--- config.mk ---
export PLATFORM = ihp-sg13g2
export DESIGN_NAME = usb_crc_serial_flat
export DESIGN_NICKNAME = d
export VERILOG_FILES = /design/src/rtl/usb_crc_serial_pkg.sv /design/src/rtl/usb_crc_serial_if.sv /design/src/rtl/usb_crc_serial_lfsr_step.sv /design/src/rtl/usb_crc_serial.sv /design/src/flat_wrapper.sv
export SDC_FILE = /design/constraint.sdc
export NUM_CORES = 1
export LEC_CHECK = 0
export CAP_MARGIN = 20
export CORE_MARGIN = 30
export CORE_UTILIZATION = 60
export CTS_CLUSTER_DIAMETER = 40
export DETAILED_ROUTE_END_ITERATION = 12
export DONT_BUFFER_PORTS = 1
export PLACE_DENSITY = 0.83
export SETUP_SLACK_MARGIN = 0.3
export SYNTH_ARGS = -nofsm -noshare
export SYNTH_HDL_FRONTEND = slang
export SYNTH_SLANG_ARGS = --single-unit
--- constraint.sdc ---
create_clock -name clk_c -period 1.96 [get_ports clk_c]
set_input_delay 0.392 -clock clk_c [delete_from_list [all_inputs] [get_ports clk_c]]
set_output_delay 0.392 -clock clk_c [all_outputs]
set_load 0.01 [all_outputs]
--- src/rtl/usb_crc_serial_pkg.sv ---
// -----------------------------------------------------------------------------
// usb_crc_pkg
// Shared constants for the serial USB CRC engine:
//   - CRC5 (token) and CRC16 (data) generator, preload and good-packet residual
//   - FSM state encodings for usb_crc_serial
// Polynomials carry an implicit x^WIDTH term; bit WIDTH-1 is the MSB that is
// shifted out first.
// -----------------------------------------------------------------------------
package usb_crc_pkg;

    // CRC5: x^5 + x^2 + 1
    localparam logic [4:0]  CRC5_POLY      = 5'h05;
    localparam logic [4:0]  CRC5_INIT      = 5'h1F;
    localparam logic [4:0]  CRC5_RESIDUAL  = 5'h0C;

    // CRC16: x^16 + x^15 + x^2 + 1
    localparam logic [15:0] CRC16_POLY     = 16'h8005;
    localparam logic [15:0] CRC16_INIT     = 16'hFFFF;
    localparam logic [15:0] CRC16_RESIDUAL = 16'h800D;

    // FSM encodings (plain constants so legacy tools can share them)
    localparam logic [2:0]  ST_IDLE    = 3'd0;
    localparam logic [2:0]  ST_DATA    = 3'd1;
    localparam logic [2:0]  ST_CRC_OUT = 3'd2;
    localparam logic [2:0]  ST_CHECK   = 3'd3;
    localparam logic [2:0]  ST_DONE    = 3'd4;

    // Bit-counter width able to hold WIDTH-1
    function automatic int crc_cnt_w(input int width);
        return (width > 2) ? $clog2(width) : 1;
    endfunction

endpackage

--- src/rtl/usb_crc_serial_if.sv ---
// -----------------------------------------------------------------------------
// usb_crc_serial_if
// Bit-serial link between the packet serialiser (master) and the CRC engine
// (slave). The engine output continues toward the bit-stuffer/NRZI stage.
//   start      master->slave  one-cycle packet start, latches mode
//   mode       master->slave  0 = generate (TX), 1 = check (RX)
//   halt_tx    master->slave  stuffing stall, freezes the engine
//   data_in    master->slave  serial payload bit
//   data_last  master->slave  marks the final bit of data_in
//   data_out   slave->master  serial bit toward the stuffer
//   crc_active slave->master  data_out carries a CRC bit
//   done       slave->master  end-of-packet pulse
//   error      slave->master  RX residual mismatch
//   int_data   slave->master  live LFSR contents
// -----------------------------------------------------------------------------
interface usb_crc_serial_if #(
    parameter int WIDTH = 16
);
    import usb_crc_pkg::*;

    logic             start;
    logic             mode;
    logic             halt_tx;
    logic             data_in;
    logic             data_last;
    logic             data_out;
    logic             crc_active;
    logic             done;
    logic             error;
    logic [WIDTH-1:0] int_data;

    modport master (
        output start, mode, halt_tx, data_in, data_last,
        input  data_out, crc_active, done, error, int_data
    );

    modport slave (
        input  start, mode, halt_tx, data_in, data_last,
        output data_out, crc_active, done, error, int_data
    );

endinterface

--- src/rtl/usb_crc_serial_lfsr_step.sv ---
// -----------------------------------------------------------------------------
// crc_lfsr_step
// Combinational single-bit step of an MSB-first Galois LFSR. Kept separate so
// parallel CRC blocks can chain several of these per clock.
//   crc_i  WIDTH  current remainder
//   bit_i  1      incoming serial bit
//   crc_o  WIDTH  remainder after absorbing bit_i
// -----------------------------------------------------------------------------
module crc_lfsr_step #(
    parameter int               WIDTH = 16,
    parameter logic [WIDTH-1:0] POLY  = 16'h8005
) (
    input  logic [WIDTH-1:0] crc_i,
    input  logic             bit_i,
    output logic [WIDTH-1:0] crc_o
);

    logic fb;

    assign fb    = bit_i ^ crc_i[WIDTH-1];
    assign crc_o = {crc_i[WIDTH-2:0], 1'b0} ^ (fb ? POLY : '0);

endmodule

--- src/rtl/usb_crc_serial.sv ---
// -----------------------------------------------------------------------------
// usb_crc_serial
// Serial USB CRC engine, CRC5 or CRC16 selected by parameters (WIDTH 5 or 16).
//   TX (mode=0): payload bits pass through to data_out, then the complemented
//                remainder is appended MSB first with crc_active high.
//   RX (mode=1): payload plus received CRC run through the LFSR; the final
//                remainder is compared with RESIDUAL and error reports a miss.
// Ports:
//   clk_c  in  clock, all state on posedge
//   reset  in  synchronous active-low reset
//   bus    usb_crc_serial_if.slave (start/mode/halt_tx/data_in/data_last in;
//          data_out/crc_active/done/error/int_data out)
// Build option:
//   CRC_ERR_STICKY_EN  defined   -> error holds after a mismatch until
//                                   the next start or reset
//                      undefined -> error is a one-cycle pulse with done
// Timing: data_out, crc_active, done and error are all registered. done rises
// one cycle after the last CRC bit is on data_out (TX) or one cycle after the
// data_last bit is on data_out (RX).
// -----------------------------------------------------------------------------
module usb_crc_serial
    import usb_crc_pkg::*;
#(
    parameter int               WIDTH    = 16,
    parameter logic [WIDTH-1:0] POLY     = CRC16_POLY,
    parameter logic [WIDTH-1:0] INIT     = CRC16_INIT,
    parameter logic [WIDTH-1:0] RESIDUAL = CRC16_RESIDUAL
) (
    input  logic             clk_c,
    input  logic             reset,
    usb_crc_serial_if.slave  bus
);

    localparam int CW = crc_cnt_w(WIDTH);

    logic [2:0]       state_q, state_d;
    logic [WIDTH-1:0] crc_q,   crc_d;
    logic [WIDTH-1:0] crc_step;
    logic [CW-1:0]    cnt_q,   cnt_d;
    logic             mode_q,  mode_d;
    logic             dout_q,  dout_d;
    logic             act_q,   act_d;
    logic             done_q,  done_d;
    logic             err_q,   err_d;

    crc_lfsr_step #(
        .WIDTH (WIDTH),
        .POLY  (POLY)
    ) u_step (
        .crc_i (crc_q),
        .bit_i (bus.data_in),
        .crc_o (crc_step)
    );

    always_comb begin
        state_d = state_q;
        crc_d   = crc_q;
        cnt_d   = cnt_q;
        mode_d  = mode_q;
        dout_d  = dout_q;
        act_d   = act_q;
        done_d  = 1'b0;
`ifdef CRC_ERR_STICKY_EN
        err_d   = err_q;
`else
        err_d   = 1'b0;
`endif

        if (bus.start) begin
            // start wins in every state: an in-flight packet is dropped
            // silently (no done) and the engine re-arms.
            state_d = ST_DATA;
            crc_d   = INIT;
            cnt_d   = '0;
            mode_d  = bus.mode;
            dout_d  = 1'b0;
            act_d   = 1'b0;
            err_d   = 1'b0;
        end else begin
            case (state_q)
                ST_IDLE: begin
                    dout_d = 1'b0;
                    act_d  = 1'b0;
                end

                ST_DATA: begin
                    // A stalled cycle is invisible, including data_last;
                    // the source holds both until the stall drops.
                    if (!bus.halt_tx) begin
                        crc_d  = crc_step;
                        dout_d = bus.data_in;
                        if (bus.data_last) begin
                            state_d = mode_q ? ST_CHECK : ST_CRC_OUT;
                            cnt_d   = CW'(WIDTH - 1);
                        end
                    end
                end

                ST_CRC_OUT: begin
                    // Shift the remainder out MSB first, complemented. The
                    // counter only moves on emitted bits, so stalls never
                    // change how many CRC bits leave.
                    if (!bus.halt_tx) begin
                        dout_d = ~crc_q[WIDTH-1];
                        crc_d  = {crc_q[WIDTH-2:0], 1'b0};
                        act_d  = 1'b1;
                        if (cnt_q == '0) begin
                            state_d = ST_DONE;
                        end else begin
                            cnt_d = cnt_q - 1'b1;
                        end
                    end
                end

                ST_CHECK: begin
                    err_d   = (crc_q != RESIDUAL);
                    done_d  = 1'b1;
                    dout_d  = 1'b0;
                    state_d = ST_IDLE;
                end

                ST_DONE: begin
                    done_d  = 1'b1;
                    act_d   = 1'b0;
                    dout_d  = 1'b0;
                    state_d = ST_IDLE;
                end

                default: begin
                    state_d = ST_IDLE;
                end
            endcase
        end
    end

    always_ff @(posedge clk_c) begin
        if (!reset) begin
            state_q <= ST_IDLE;
            crc_q   <= INIT;
            cnt_q   <= '0;
            mode_q  <= 1'b0;
            dout_q  <= 1'b0;
            act_q   <= 1'b0;
            done_q  <= 1'b0;
            err_q   <= 1'b0;
        end else begin
            state_q <= state_d;
            crc_q   <= crc_d;
            cnt_q   <= cnt_d;
            mode_q  <= mode_d;
            dout_q  <= dout_d;
            act_q   <= act_d;
            done_q  <= done_d;
            err_q   <= err_d;
        end
    end

    assign bus.data_out   = dout_q;
    assign bus.crc_active = act_q;
    assign bus.done       = done_q;
    assign bus.error      = err_q;
    assign bus.int_data   = crc_q;

endmodule

--- src/flat_wrapper.sv ---
// flat-port wrapper written by rule: the top's interface ports become plain ports
module usb_crc_serial_flat import usb_crc_pkg::*;
#(
    parameter int               WIDTH    = 16,
    parameter logic [WIDTH-1:0] POLY     = CRC16_POLY,
    parameter logic [WIDTH-1:0] INIT     = CRC16_INIT,
    parameter logic [WIDTH-1:0] RESIDUAL = CRC16_RESIDUAL
)
  (clk_c, reset, bus_start, bus_mode, bus_halt_tx, bus_data_in, bus_data_last, bus_data_out, bus_crc_active, bus_done, bus_error, bus_int_data);
  usb_crc_serial_if #(.WIDTH(WIDTH)) bus_i ();
  input  logic clk_c;
  input  logic reset;
  input wire logic [$bits(bus_i.start)-1:0] bus_start;
  input wire logic [$bits(bus_i.mode)-1:0] bus_mode;
  input wire logic [$bits(bus_i.halt_tx)-1:0] bus_halt_tx;
  input wire logic [$bits(bus_i.data_in)-1:0] bus_data_in;
  input wire logic [$bits(bus_i.data_last)-1:0] bus_data_last;
  output wire logic [$bits(bus_i.data_out)-1:0] bus_data_out;
  output wire logic [$bits(bus_i.crc_active)-1:0] bus_crc_active;
  output wire logic [$bits(bus_i.done)-1:0] bus_done;
  output wire logic [$bits(bus_i.error)-1:0] bus_error;
  output wire logic [$bits(bus_i.int_data)-1:0] bus_int_data;
  assign bus_i.start = bus_start;
  assign bus_i.mode = bus_mode;
  assign bus_i.halt_tx = bus_halt_tx;
  assign bus_i.data_in = bus_data_in;
  assign bus_i.data_last = bus_data_last;
  assign bus_data_out = bus_i.data_out;
  assign bus_crc_active = bus_i.crc_active;
  assign bus_done = bus_i.done;
  assign bus_error = bus_i.error;
  assign bus_int_data = bus_i.int_data;
  usb_crc_serial #(.WIDTH(WIDTH), .POLY(POLY), .INIT(INIT), .RESIDUAL(RESIDUAL)) u_core (.clk_c(clk_c), .reset(reset), .bus(bus_i));
endmodule
**Yosys cells after proc, flatten, opt, wreduce, memory -nomap -nowiden**

Index checks and enable logic that the tools add are counted.
Widths: inputs -> output; s select.

- Add/subtract/negate cells: 1
- Equal/unequal tests: 15
- Muxes and demuxes: 22
- Bitwise gates (word level): 6
- Reduce and logical (&&, ||, !) cells: 16

Operators by type and width:

| kind | count |
|---|---|
| $mux 16 | 3 |
| $pmux 16 s2 | 1 |
| $mux 4 | 4 |
| $ne 16x16->1 const B | 1 |
| $xor 16x16->16 | 1 |
| $reduce_and 5->1 | 3 |
| $mux 3 | 4 |
| $ne 2x2->1 const B | 5 |
| $ne 3x3->1 const B | 3 |
| $pmux 3 s3 | 1 |
| $pmux 4 s2 | 1 |
| $eq 3x2->1 const B | 2 |
| $mux 1 | 6 |
| $reduce_and 3->1 | 2 |
| $reduce_or 2->1 | 3 |
| $reduce_or 3->1 | 2 |
| $logic_not 4->1 | 1 |
| $not 1->1 | 4 |
| $reduce_bool 2->1 | 2 |
| $sub 4x1->4 const B | 1 |
| $eq 3x1->1 const B | 1 |
| $eq 3x3->1 const B | 1 |
| $logic_not 3->1 | 1 |
| $ne 3x2->1 const B | 1 |
| other kinds (6) | 6 |

- Flip-flop bits (word level): 28
- Bits of input ports: 7
- Output and inout port bits: 20
- Word-level logic and storage cells: 69

**Logic depth before layout (Yosys ltp)**

Gate-level depths: netlist (run 1).

- Word-level depth: 5
- Gate-level depth with buffers: 7
- Depth with buffers taken out: 5

**Cells and area by module**

From an unflattened synthesis (run 1), not the netlist that was laid out.

- Cell total of the unflattened synthesis: 189
- Area, all modules: 2944.2 µm²

By module, submodules not included:

| module | times used | cells an instance | area an instance (µm²) |
|---|---|---|---|
| usb_crc_serial | 1 | 171 | 2793.6 |
| crc_lfsr_step | 1 | 18 | 150.6 |

**Worst setup path before layout (run 1)**

OpenSTA, ideal clock, no wires.

- Kind: input port to flip-flop
- From: in bus_halt_tx
- To: reg u_core.crc_q[15], in the netlist u_core.bus.int_data[15]
- Setup time: 119 ps
- Arrival time: 884 ps
- Path slack: 957 ps
- Stages: 6
- Buffers on the path: 1
- Cells stage by stage: nor2_1 > o21ai_1 > buf_4 > o21ai_1 > nand3_1 > a21o_1

- Longest elaborated chain between the ends: 2
- Elaborated cells between the ends (all ways): 3
- Classes of those cells: eq/ne (2); reduce/logical (1)

RTL lines:

| what | RTL line | RTL |
|---|---|---|
| from (decl) | flat_wrapper.sv:15 | `input wire logic [$bits(bus_i.halt_tx)-1:0] bus_halt_tx;` |
| $ne 2x2->1 (no source line) | n/a |  |
| $reduce_and 3->1 (no source line) (*) | n/a |  |
| to (signal assigned) | usb_crc_serial.sv:148 | `crc_q <= crc_d;` |
| to (decl) | usb_crc_serial.sv:37 | `logic [WIDTH-1:0] crc_q, crc_d;` |

Every way passes the cells marked *; elsewhere a longest branch is shown, timed or not.
A chain may end at the register's enable or synchronous reset.

**Worst setup path after layout (run 1)**

- From: reg u_core.state_q[1]
- To: reg u_core.crc_q[15], in the netlist u_core.bus.int_data[15]

- Longest elaborated chain between the ends: 3
- Elaborated cells between the ends (all ways): 7
- Classes of those cells: eq/ne (4); mux (1); reduce/logical (2)

RTL lines:

| what | RTL line | RTL |
|---|---|---|
| from (decl) | usb_crc_serial.sv:36 | `logic [2:0] state_q, state_d;` |
| from (signal assigned) | usb_crc_serial.sv:147 | `state_q <= state_d;` |
| $eq 3x2->1 / $eq 3x1->1 (equally long branches) | usb_crc_serial.sv:80 | `case (state_q)` |
| $ne 2x2->1 (no source line) / $reduce_bool 2->1 (equally long branches) | n/a |  |
| $reduce_and 3->1 (no source line) | n/a |  |

Several ways; a longest one is shown, not always the timed one.

==> results.json, run 1 <==
{
  "numPortBuffers": 0,
  "syn2layout_area_growth_pct": 7.93,
  "grt_overflow_total": 0,
  "power.leakage_uw": 0.0966,
  "critPathBufInv": 1,
  "rr_endpoint": "u_core.bus.int_data[15]$_SDFFE_PP1P_",
  "clkSinkCount": 28,
  "worst_r2r_path_depth": 6,
  "min-delay-start": "reset",
  "final_gp_congestion": 0.505,
  "area_of_the_multi_input_gates_um2": 1100,
  "number_of_antenna_violations_at_the_first_check_in_global_routing": 0,
  "cts_post_setup_buffers_inserted": 0,
  "most_used_cell_along_the_critical_path": "o21ai_1",
  "synth.area.top_cells": "dfrbpq_1 (53%), nand2_1 (10%), nand3_1 (5.2%)",
  "status": "completed",
  "tritoncts_clock_tree": "done",
  "fanout_violations": 0,
  "post_synth.cell_area_avg_um2": 16.2,
  "final.period_utilization_pct": 64.9,
  "yosys_warnings": 1,
  "finalSetupViolCount": 0,
  "ios": 27,
  "grt_first_pass_wirelength_um": 7300,
  "synth.cells.most_frequent": "nand2_1 (36), dfrbpq_1 (28), nand3_1 (15), nor2_1 (10), a21oi_1 (8)",
  "well_tap_count": 0,
  "yosys-mux-area-fraction_pct": 0.696,
  "start_util_pct": 62.2,
  "reg2reg_from": "u_core.state_q[1]$_SDFFE_PP0P_",
  "worst_clock_skew_ps": 11.8,
  "yosys_top_cell_by_area": "dfrbpq_1",
  "post_dr_vias_cell": 5.93,
  "timing.slew.headroom_pct": 88.5,
  "final_max_slew_viol_count": 0,
  "layout.filler_cells": 211,
  "design.core.area_um2": 4190,
  "synth_instances": 161,
  "cellPowerDensity_nw_per_um2": 348,
  "critical_path_required_ps": 2060,
  "timing.setup.critical_path_class": "register to register",
  "xor_xnor_fraction_of_synth_area_pct": 0.557,
  "diodes": 0,
  "min_delay_path_depth": 2,
  "ys_types": 30,
  "total_routed_length_um": 4680,
  "drt_drc_violations_left": 0,
  "hold_ws_ps": 253,
  "simple_gate_portion_of_the_synthesized_area_pct": 31.0,
  "crit_fanout": 7,
  "routed_wire_length_per_instance_um": 24.1,
  "crit_chain": "buf_1, nor2b_2, o21ai_1, o21ai_1, nand3_1, a21o_1",
  "ys_ff_latch": 28,
  "groute.usage.overall_pct": 4.19,
  "synth.yosys.seq_area_share_pct": 52.6,
  "syn_area_um2": 2610,
  "post_route_cells_drive_above_1_share_pct": 5.67,
  "fmax_mhz": 786,
  "clkLatencyLatePin_ps": 210,
  "yosysTopAreaCellShare_pct": 52.6,
  "end_kind": "register",
  "slowest_stage": "dfrbpq_1",
  "synthMostInstantiatedCell": "nand2_1",
  "first_global_vias": 1172,
  "worstSetupStartpointType": "register",
  "grt_setup_unrepaired": "false",
  "most_instantiated_flip_flop_cell_in_the_synthesis_netlist": "dfrbpq_1",
  "cts-root-buf": "buf_2",
  "setup_total_negative_slack_ps": 0,
  "synth_compound_area_share_pct": 9.94,
  "hold_violations": 0,
  "width_of_the_die_um": 126,
  "remaining_antenna_violation_count": 0,
  "cap_violations": 0,
  "die_y_um": 126,
  "cts_hold_repair.buffers": 0,
  "final_net_count": 203,
  "placement_rows": 17,
  "final_critical_delay_including_setup_and_external_delays_ps": 1270,
  "worstMarginPinSlew_ps": 290,
  "ctsResizeCount": 0,
  "min-delay-path-class": "primary input to register",
  "total_vias_in_the_final_route": 1150,
  "holdPathEnd": "u_core.state_q[0]$_SDFFE_PN0P_",
  "dp.final_hpwl_um": 3860,
  "design.die.area_um2": 15900,
  "data_arrival_at_the_endpoint_of_the_critical_path_ps": 1370,
  "critical_path.top_delay_family": "compound AO/OA/AOI/OAI gates",
  "seqCellArea_um2": 1370,
  "detailedRoute.firstIterationViolations": 103,
  "timing.critical_path.slowest_cell_delay_ps": 250,
  "first_pass_iters": 4,
  "max-vdd-ir-drop_uv": 3800,
  "largest_net_degree_at_the_start_of_global_routing": 9,
  "reg2reg_slack_ps": 690,
  "clkSlewWorstSetupHoldPaths_ps": 80,
  "cts_max_level": 2,
  "cts.path.max_buffers": 2,
  "cts_inserted_buffers": 5,
  "largest_family_of_logic_cells_by_synthesized_area": "simple AND/OR/NAND/NOR gates"
}
[stage by stage]
step	power (uW)	setup slack, ps	cells	area, um^2	util (%)
after floorplan	822	957	188	2800	-
after global placement	831	769	189	2770	66.0
after detailed placement	834	744	189	2770	66.0
after CTS	981	713	194	2810	67.1
after global routing	1010	596	194	2810	67.1
final	980	688	194	2810	67.1
[routing by layer]
| layer | up-vias | global-route usage [%] | wire (um) |
|---|---|---|---|
| Metal1 | 613 | - | - |
| Metal2 | 506 | 11.2 | 2600 |
| Metal3 | 31 | 6.01 | 1920 |
| Metal4 | 0 | 0.204 | 154 |
| Metal5 | - | 0 | 0 |
[worst reg2reg max path, stage by stage (launching register included)]
cell and delay [ps]:
dfrbpq_1 250, buf_1 180, nor2b_2 180, o21ai_1 180, o21ai_1 140, nand3_1 110
a21o_1 120
[placed cells by master, fill, tap and decap left out, types with 7 or more instances in the layout]
cell | synthesis | routed
a21oi_1 | 8 | 8
tiehi | 1 | 28
o21ai_1 | 7 | 7
nand2_1 | 36 | 36
nand3_1 | 15 | 15
dfrbpq_1 | 28 | 28
buf_1 | 2 | 9
nor2_1 | 10 | 10
[area by class of cell]
class | count | share of cell area (%)
flip-flops and latches | 28 | 48.7
inverters | 5 | 0.967
repair buffers | 9 | 2.32
tie cells | 28 | 7.22
multi-input cells | 119 | 39.1
clock buffers | 5 | 1.61
[report_power, final]
| group | total (uW) | switching, uW | internal (uW) |
|---|---|---|---|
| Combinational | 67.6 | 42.0 | 25.6 |
| Clock | 160 | 108 | 51.4 |
| Sequential | 753 | 12.8 | 740 |
| Total | 980 | 163 | 817 |
[cells by family (layout without fill, tap and decap cells)]
kind of cell           after synthesis  count (layout)
flip-flops                          28              28
multiplexers                         1               1
XOR/XNOR                             1               1
buffers and inverters               13              19
AND/OR/NAND/NOR                     92              92
AO/OA/AOI/OAI                       25              25
other                                1              28
[state kept, by name, summed over array words and instances, names as in the netlist]
name / flops
u_core.bus.int_data: 16
u_core.bus.crc_active: 1
u_core.mode_q: 1
u_core.bus.error: 1
u_core.state_q: 3
u_core.bus.data_out: 1
u_core.bus.done: 1
u_core.cnt_q: 4
[worst max-delay path by stage]
| stage | from | end | slack, ps | cells after the start |
|---|---|---|---|---|
| floorplan | bus_halt_tx | u_core.bus.int_data[15]$_SDFFE_PP1P_ | 960 | 6 |
| global placement | u_core.state_q[1]$_SDFFE_PP0P_ | u_core.bus.int_data[3]$_SDFFE_PP1P_ | 770 | 6 |
| detailed placement | u_core.state_q[1]$_SDFFE_PP0P_ | u_core.bus.int_data[15]$_SDFFE_PP1P_ | 740 | 6 |
| CTS | u_core.state_q[1]$_SDFFE_PP0P_ | u_core.bus.int_data[15]$_SDFFE_PP1P_ | 710 | 6 |
| global route | u_core.state_q[1]$_SDFFE_PP0P_ | u_core.bus.int_data[3]$_SDFFE_PP1P_ | 600 | 6 |
| finish | u_core.state_q[1]$_SDFFE_PP0P_ | u_core.bus.int_data[15]$_SDFFE_PP1P_ | 690 | 6 |
Power figures use the tool's default switching activity.
==> run 2, diff against run 1 <==
--- a/config.mk
+++ b/config.mk
@@ -7,11 +7,11 @@
 export LEC_CHECK = 0
 export CAP_MARGIN = 20
 export CORE_MARGIN = 30
-export CORE_UTILIZATION = 60
+export CORE_UTILIZATION = 55
 export CTS_CLUSTER_DIAMETER = 40
 export DETAILED_ROUTE_END_ITERATION = 12
 export DONT_BUFFER_PORTS = 1
-export PLACE_DENSITY = 0.83
+export PLACE_DENSITY = 0.8
 export SETUP_SLACK_MARGIN = 0.3
 export SYNTH_ARGS = -nofsm -noshare
 export SYNTH_HDL_FRONTEND = slang
==> constraint.sdc (replaced) <==
create_clock -name clk_c -period 1.1 [get_ports clk_c]
set_input_delay 0.22 -clock clk_c [delete_from_list [all_inputs] [get_ports clk_c]]
set_output_delay 0.22 -clock clk_c [all_outputs]
set_load 0.01 [all_outputs]
==> run 2 against run 1 <==
  * Total power increased by 86%
  * Critical path depth increased by 2
  * Maximum frequency is 25% higher
  * First-iteration DRC count fell by 26%
  * Die area is 4.7% higher
  * Worst setup slack worse by 610 ps
  * Final cell count grew 14%
  * Combinational power rose to 2.8 times the previous value
  * Register-to-register slack got worse by 610 ps
  * Core utilization rose by 5.6 points
  * Largest cell class unchanged
==> results.json, run 2 (synthesis gave the netlist of run 1 again) <==
{
  "fanout_violations": 0,
  "post-route-worst-setup-slack_ps": 79.5,
  "hold_violations": 0,
  "clkLatencyLatePin_ps": 210,
  "max-vdd-ir-drop_uv": 5210,
  "placement_rows": 18,
  "timing.setup.critical_path_class": "register to register",
  "cts_max_level": 2,
  "numPortBuffers": 0,
  "final.period_utilization_pct": 92.8,
  "setup_total_negative_slack_ps": 0,
  "well_tap_count": 0,
  "ios": 27,
  "post_route_cells_drive_above_1_share_pct": 28.1,
  "first_pass_iters": 4,
  "total_routed_length_um": 5620,
  "number_of_antenna_violations_at_the_first_check_in_global_routing": 0,
  "design.die.area_um2": 16600,
  "routed_wire_length_per_instance_um": 25.4,
  "cts-root-buf": "buf_2",
  "seqCellArea_um2": 1380,
  "fmax_mhz": 980,
  "start_util_pct": 56.2,
  "layout.filler_cells": 194,
  "end_kind": "register",
  "timing.slew.headroom_pct": 91.4,
  "clkSlewWorstSetupHoldPaths_ps": 70,
  "critical_path_required_ps": 1190,
  "drt_drc_violations_left": 0,
  "largest_net_degree_at_the_start_of_global_routing": 9,
  "power.leakage_uw": 0.104,
  "width_of_the_die_um": 129,
  "area_of_the_multi_input_gates_um2": 1230,
  "syn2layout_area_growth_pct": 29.3,
  "cap_violations": 0,
  "finalSetupViolCount": 0,
  "tritoncts_clock_tree": "done",
  "post-place-ws_ps": 68.3,
  "dp.final_hpwl_um": 3950,
  "layout_commonest_cell": "tiehi",
  "first_global_vias": 1245,
  "final_gp_congestion": 0.481,
  "diodes": 0,
  "layout.cells.most_common_list": "tiehi (28), nand2_1 (22), dfrbpq_1 (22)",
  "post_dr_vias_cell": 5.78,
  "grt_overflow_total": 0,
  "worstMarginPinSlew_ps": 215,
  "die_y_um": 129,
  "cts.path.max_buffers": 2,
  "remaining_antenna_violation_count": 0,
  "groute.usage.overall_pct": 4.55,
  "crit_fanout": 5,
  "worstSetupStartpointType": "register",
  "largest_reg_flops": 16,
  "cellPowerDensity_nw_per_um2": 542,
  "final_net_count": 230,
  "detailedRoute.firstIterationViolations": 76,
  "final_max_slew_viol_count": 0,
  "grt_first_pass_wirelength_um": 8220,
  "status": "completed",
  "grt_setup_unrepaired": "true",
  "cts_inserted_buffers": 5,
  "data_arrival_at_the_endpoint_of_the_critical_path_ps": 1110,
  "total_vias_in_the_final_route": 1278,
  "worst_clock_skew_ps": 5.54,
  "design.core.area_um2": 4640,
  "clkSinkCount": 28,
  "final_critical_delay_including_setup_and_external_delays_ps": 1020,
  "min-delay-path-class": "primary input to register"
}
[run 2: cell count changes in the layout (fill, tap and decap cells not counted), sizes merged]
cell,change
buf,+27
[run 2: cell type report]
class                      instances  share of cell area (%)
sequential                        28                    41.0
multi-input combinational        119                    36.4
inverter                           5                    1.18
clock buffer                       5                    1.35
tie                               28                    6.03
timing repair buffer              36                    14.0
[run 2: worst max-delay path, cell delays in order (launching register included)]
cell	delay, ps
dfrbpq_2	240
buf_1	100
nor2b_2	40
o21ai_1	120
buf_1	140
buf_8	90
buf_8	70
nand2_1	50
nand3_1	50
[run 2: final timing paths]
check	from	to	slack [ps]	depth (start not counted)
max	u_core.state_q[1]$_SDFFE_PP0P_	u_core.bus.int_data[5]$_SDFFE_PP1P_	80	8
min	reset	u_core.mode_q$_SDFFE_PN0P_	90	1
max reg2reg	u_core.state_q[1]$_SDFFE_PP0P_	u_core.bus.int_data[5]$_SDFFE_PP1P_	80	8
min reg2reg	u_core.bus.data_out$_SDFFE_PP0P_	u_core.bus.data_out$_SDFFE_PP0P_	350	2
[run 2: metal layers]
layer	vias up	track usage [%]	wire length, um
Metal2	577	12.3	3270
Metal3	35	6.48	2100
Metal5	-	0	0
Metal1	666	-	-
Metal4	0	0.142	251
[run 2: what timing repair did]
item                       4_1_cts  5_1_grt
setup endpoints to repair       24       25
pin swaps                       23       13
resized for setup               45       10
hold buffers                     0        0
setup buffers                   20        4
[run 2: metrics by stage]
| step | std cells | util [%] | hold slack [ps] | power [uW] | instance area, um^2 |
|---|---|---|---|---|---|
| 3_3_place_gp | 192 | 60.4 | 310 | 1480 | 2800 |
| 5_1_grt | 221 | 72.7 | 62.4 | 1880 | 3370 |
| 3_5_place_dp | 192 | 60.4 | 311 | 1490 | 2800 |
| 2_1_floorplan | 188 | - | 290 | 1470 | 2830 |
| 6_report | 221 | 72.7 | 92.0 | 1830 | 3370 |
| 4_1_cts | 217 | 70.1 | 85.7 | 1810 | 3250 |
[run 2: power breakdown]
| group | total [uW] | switching (uW) | internal [uW] |
|---|---|---|---|
| registers | 1350 | 25.2 | 1320 |
| logic | 191 | 96.7 | 94.5 |
| clock network | 289 | 197 | 91.7 |
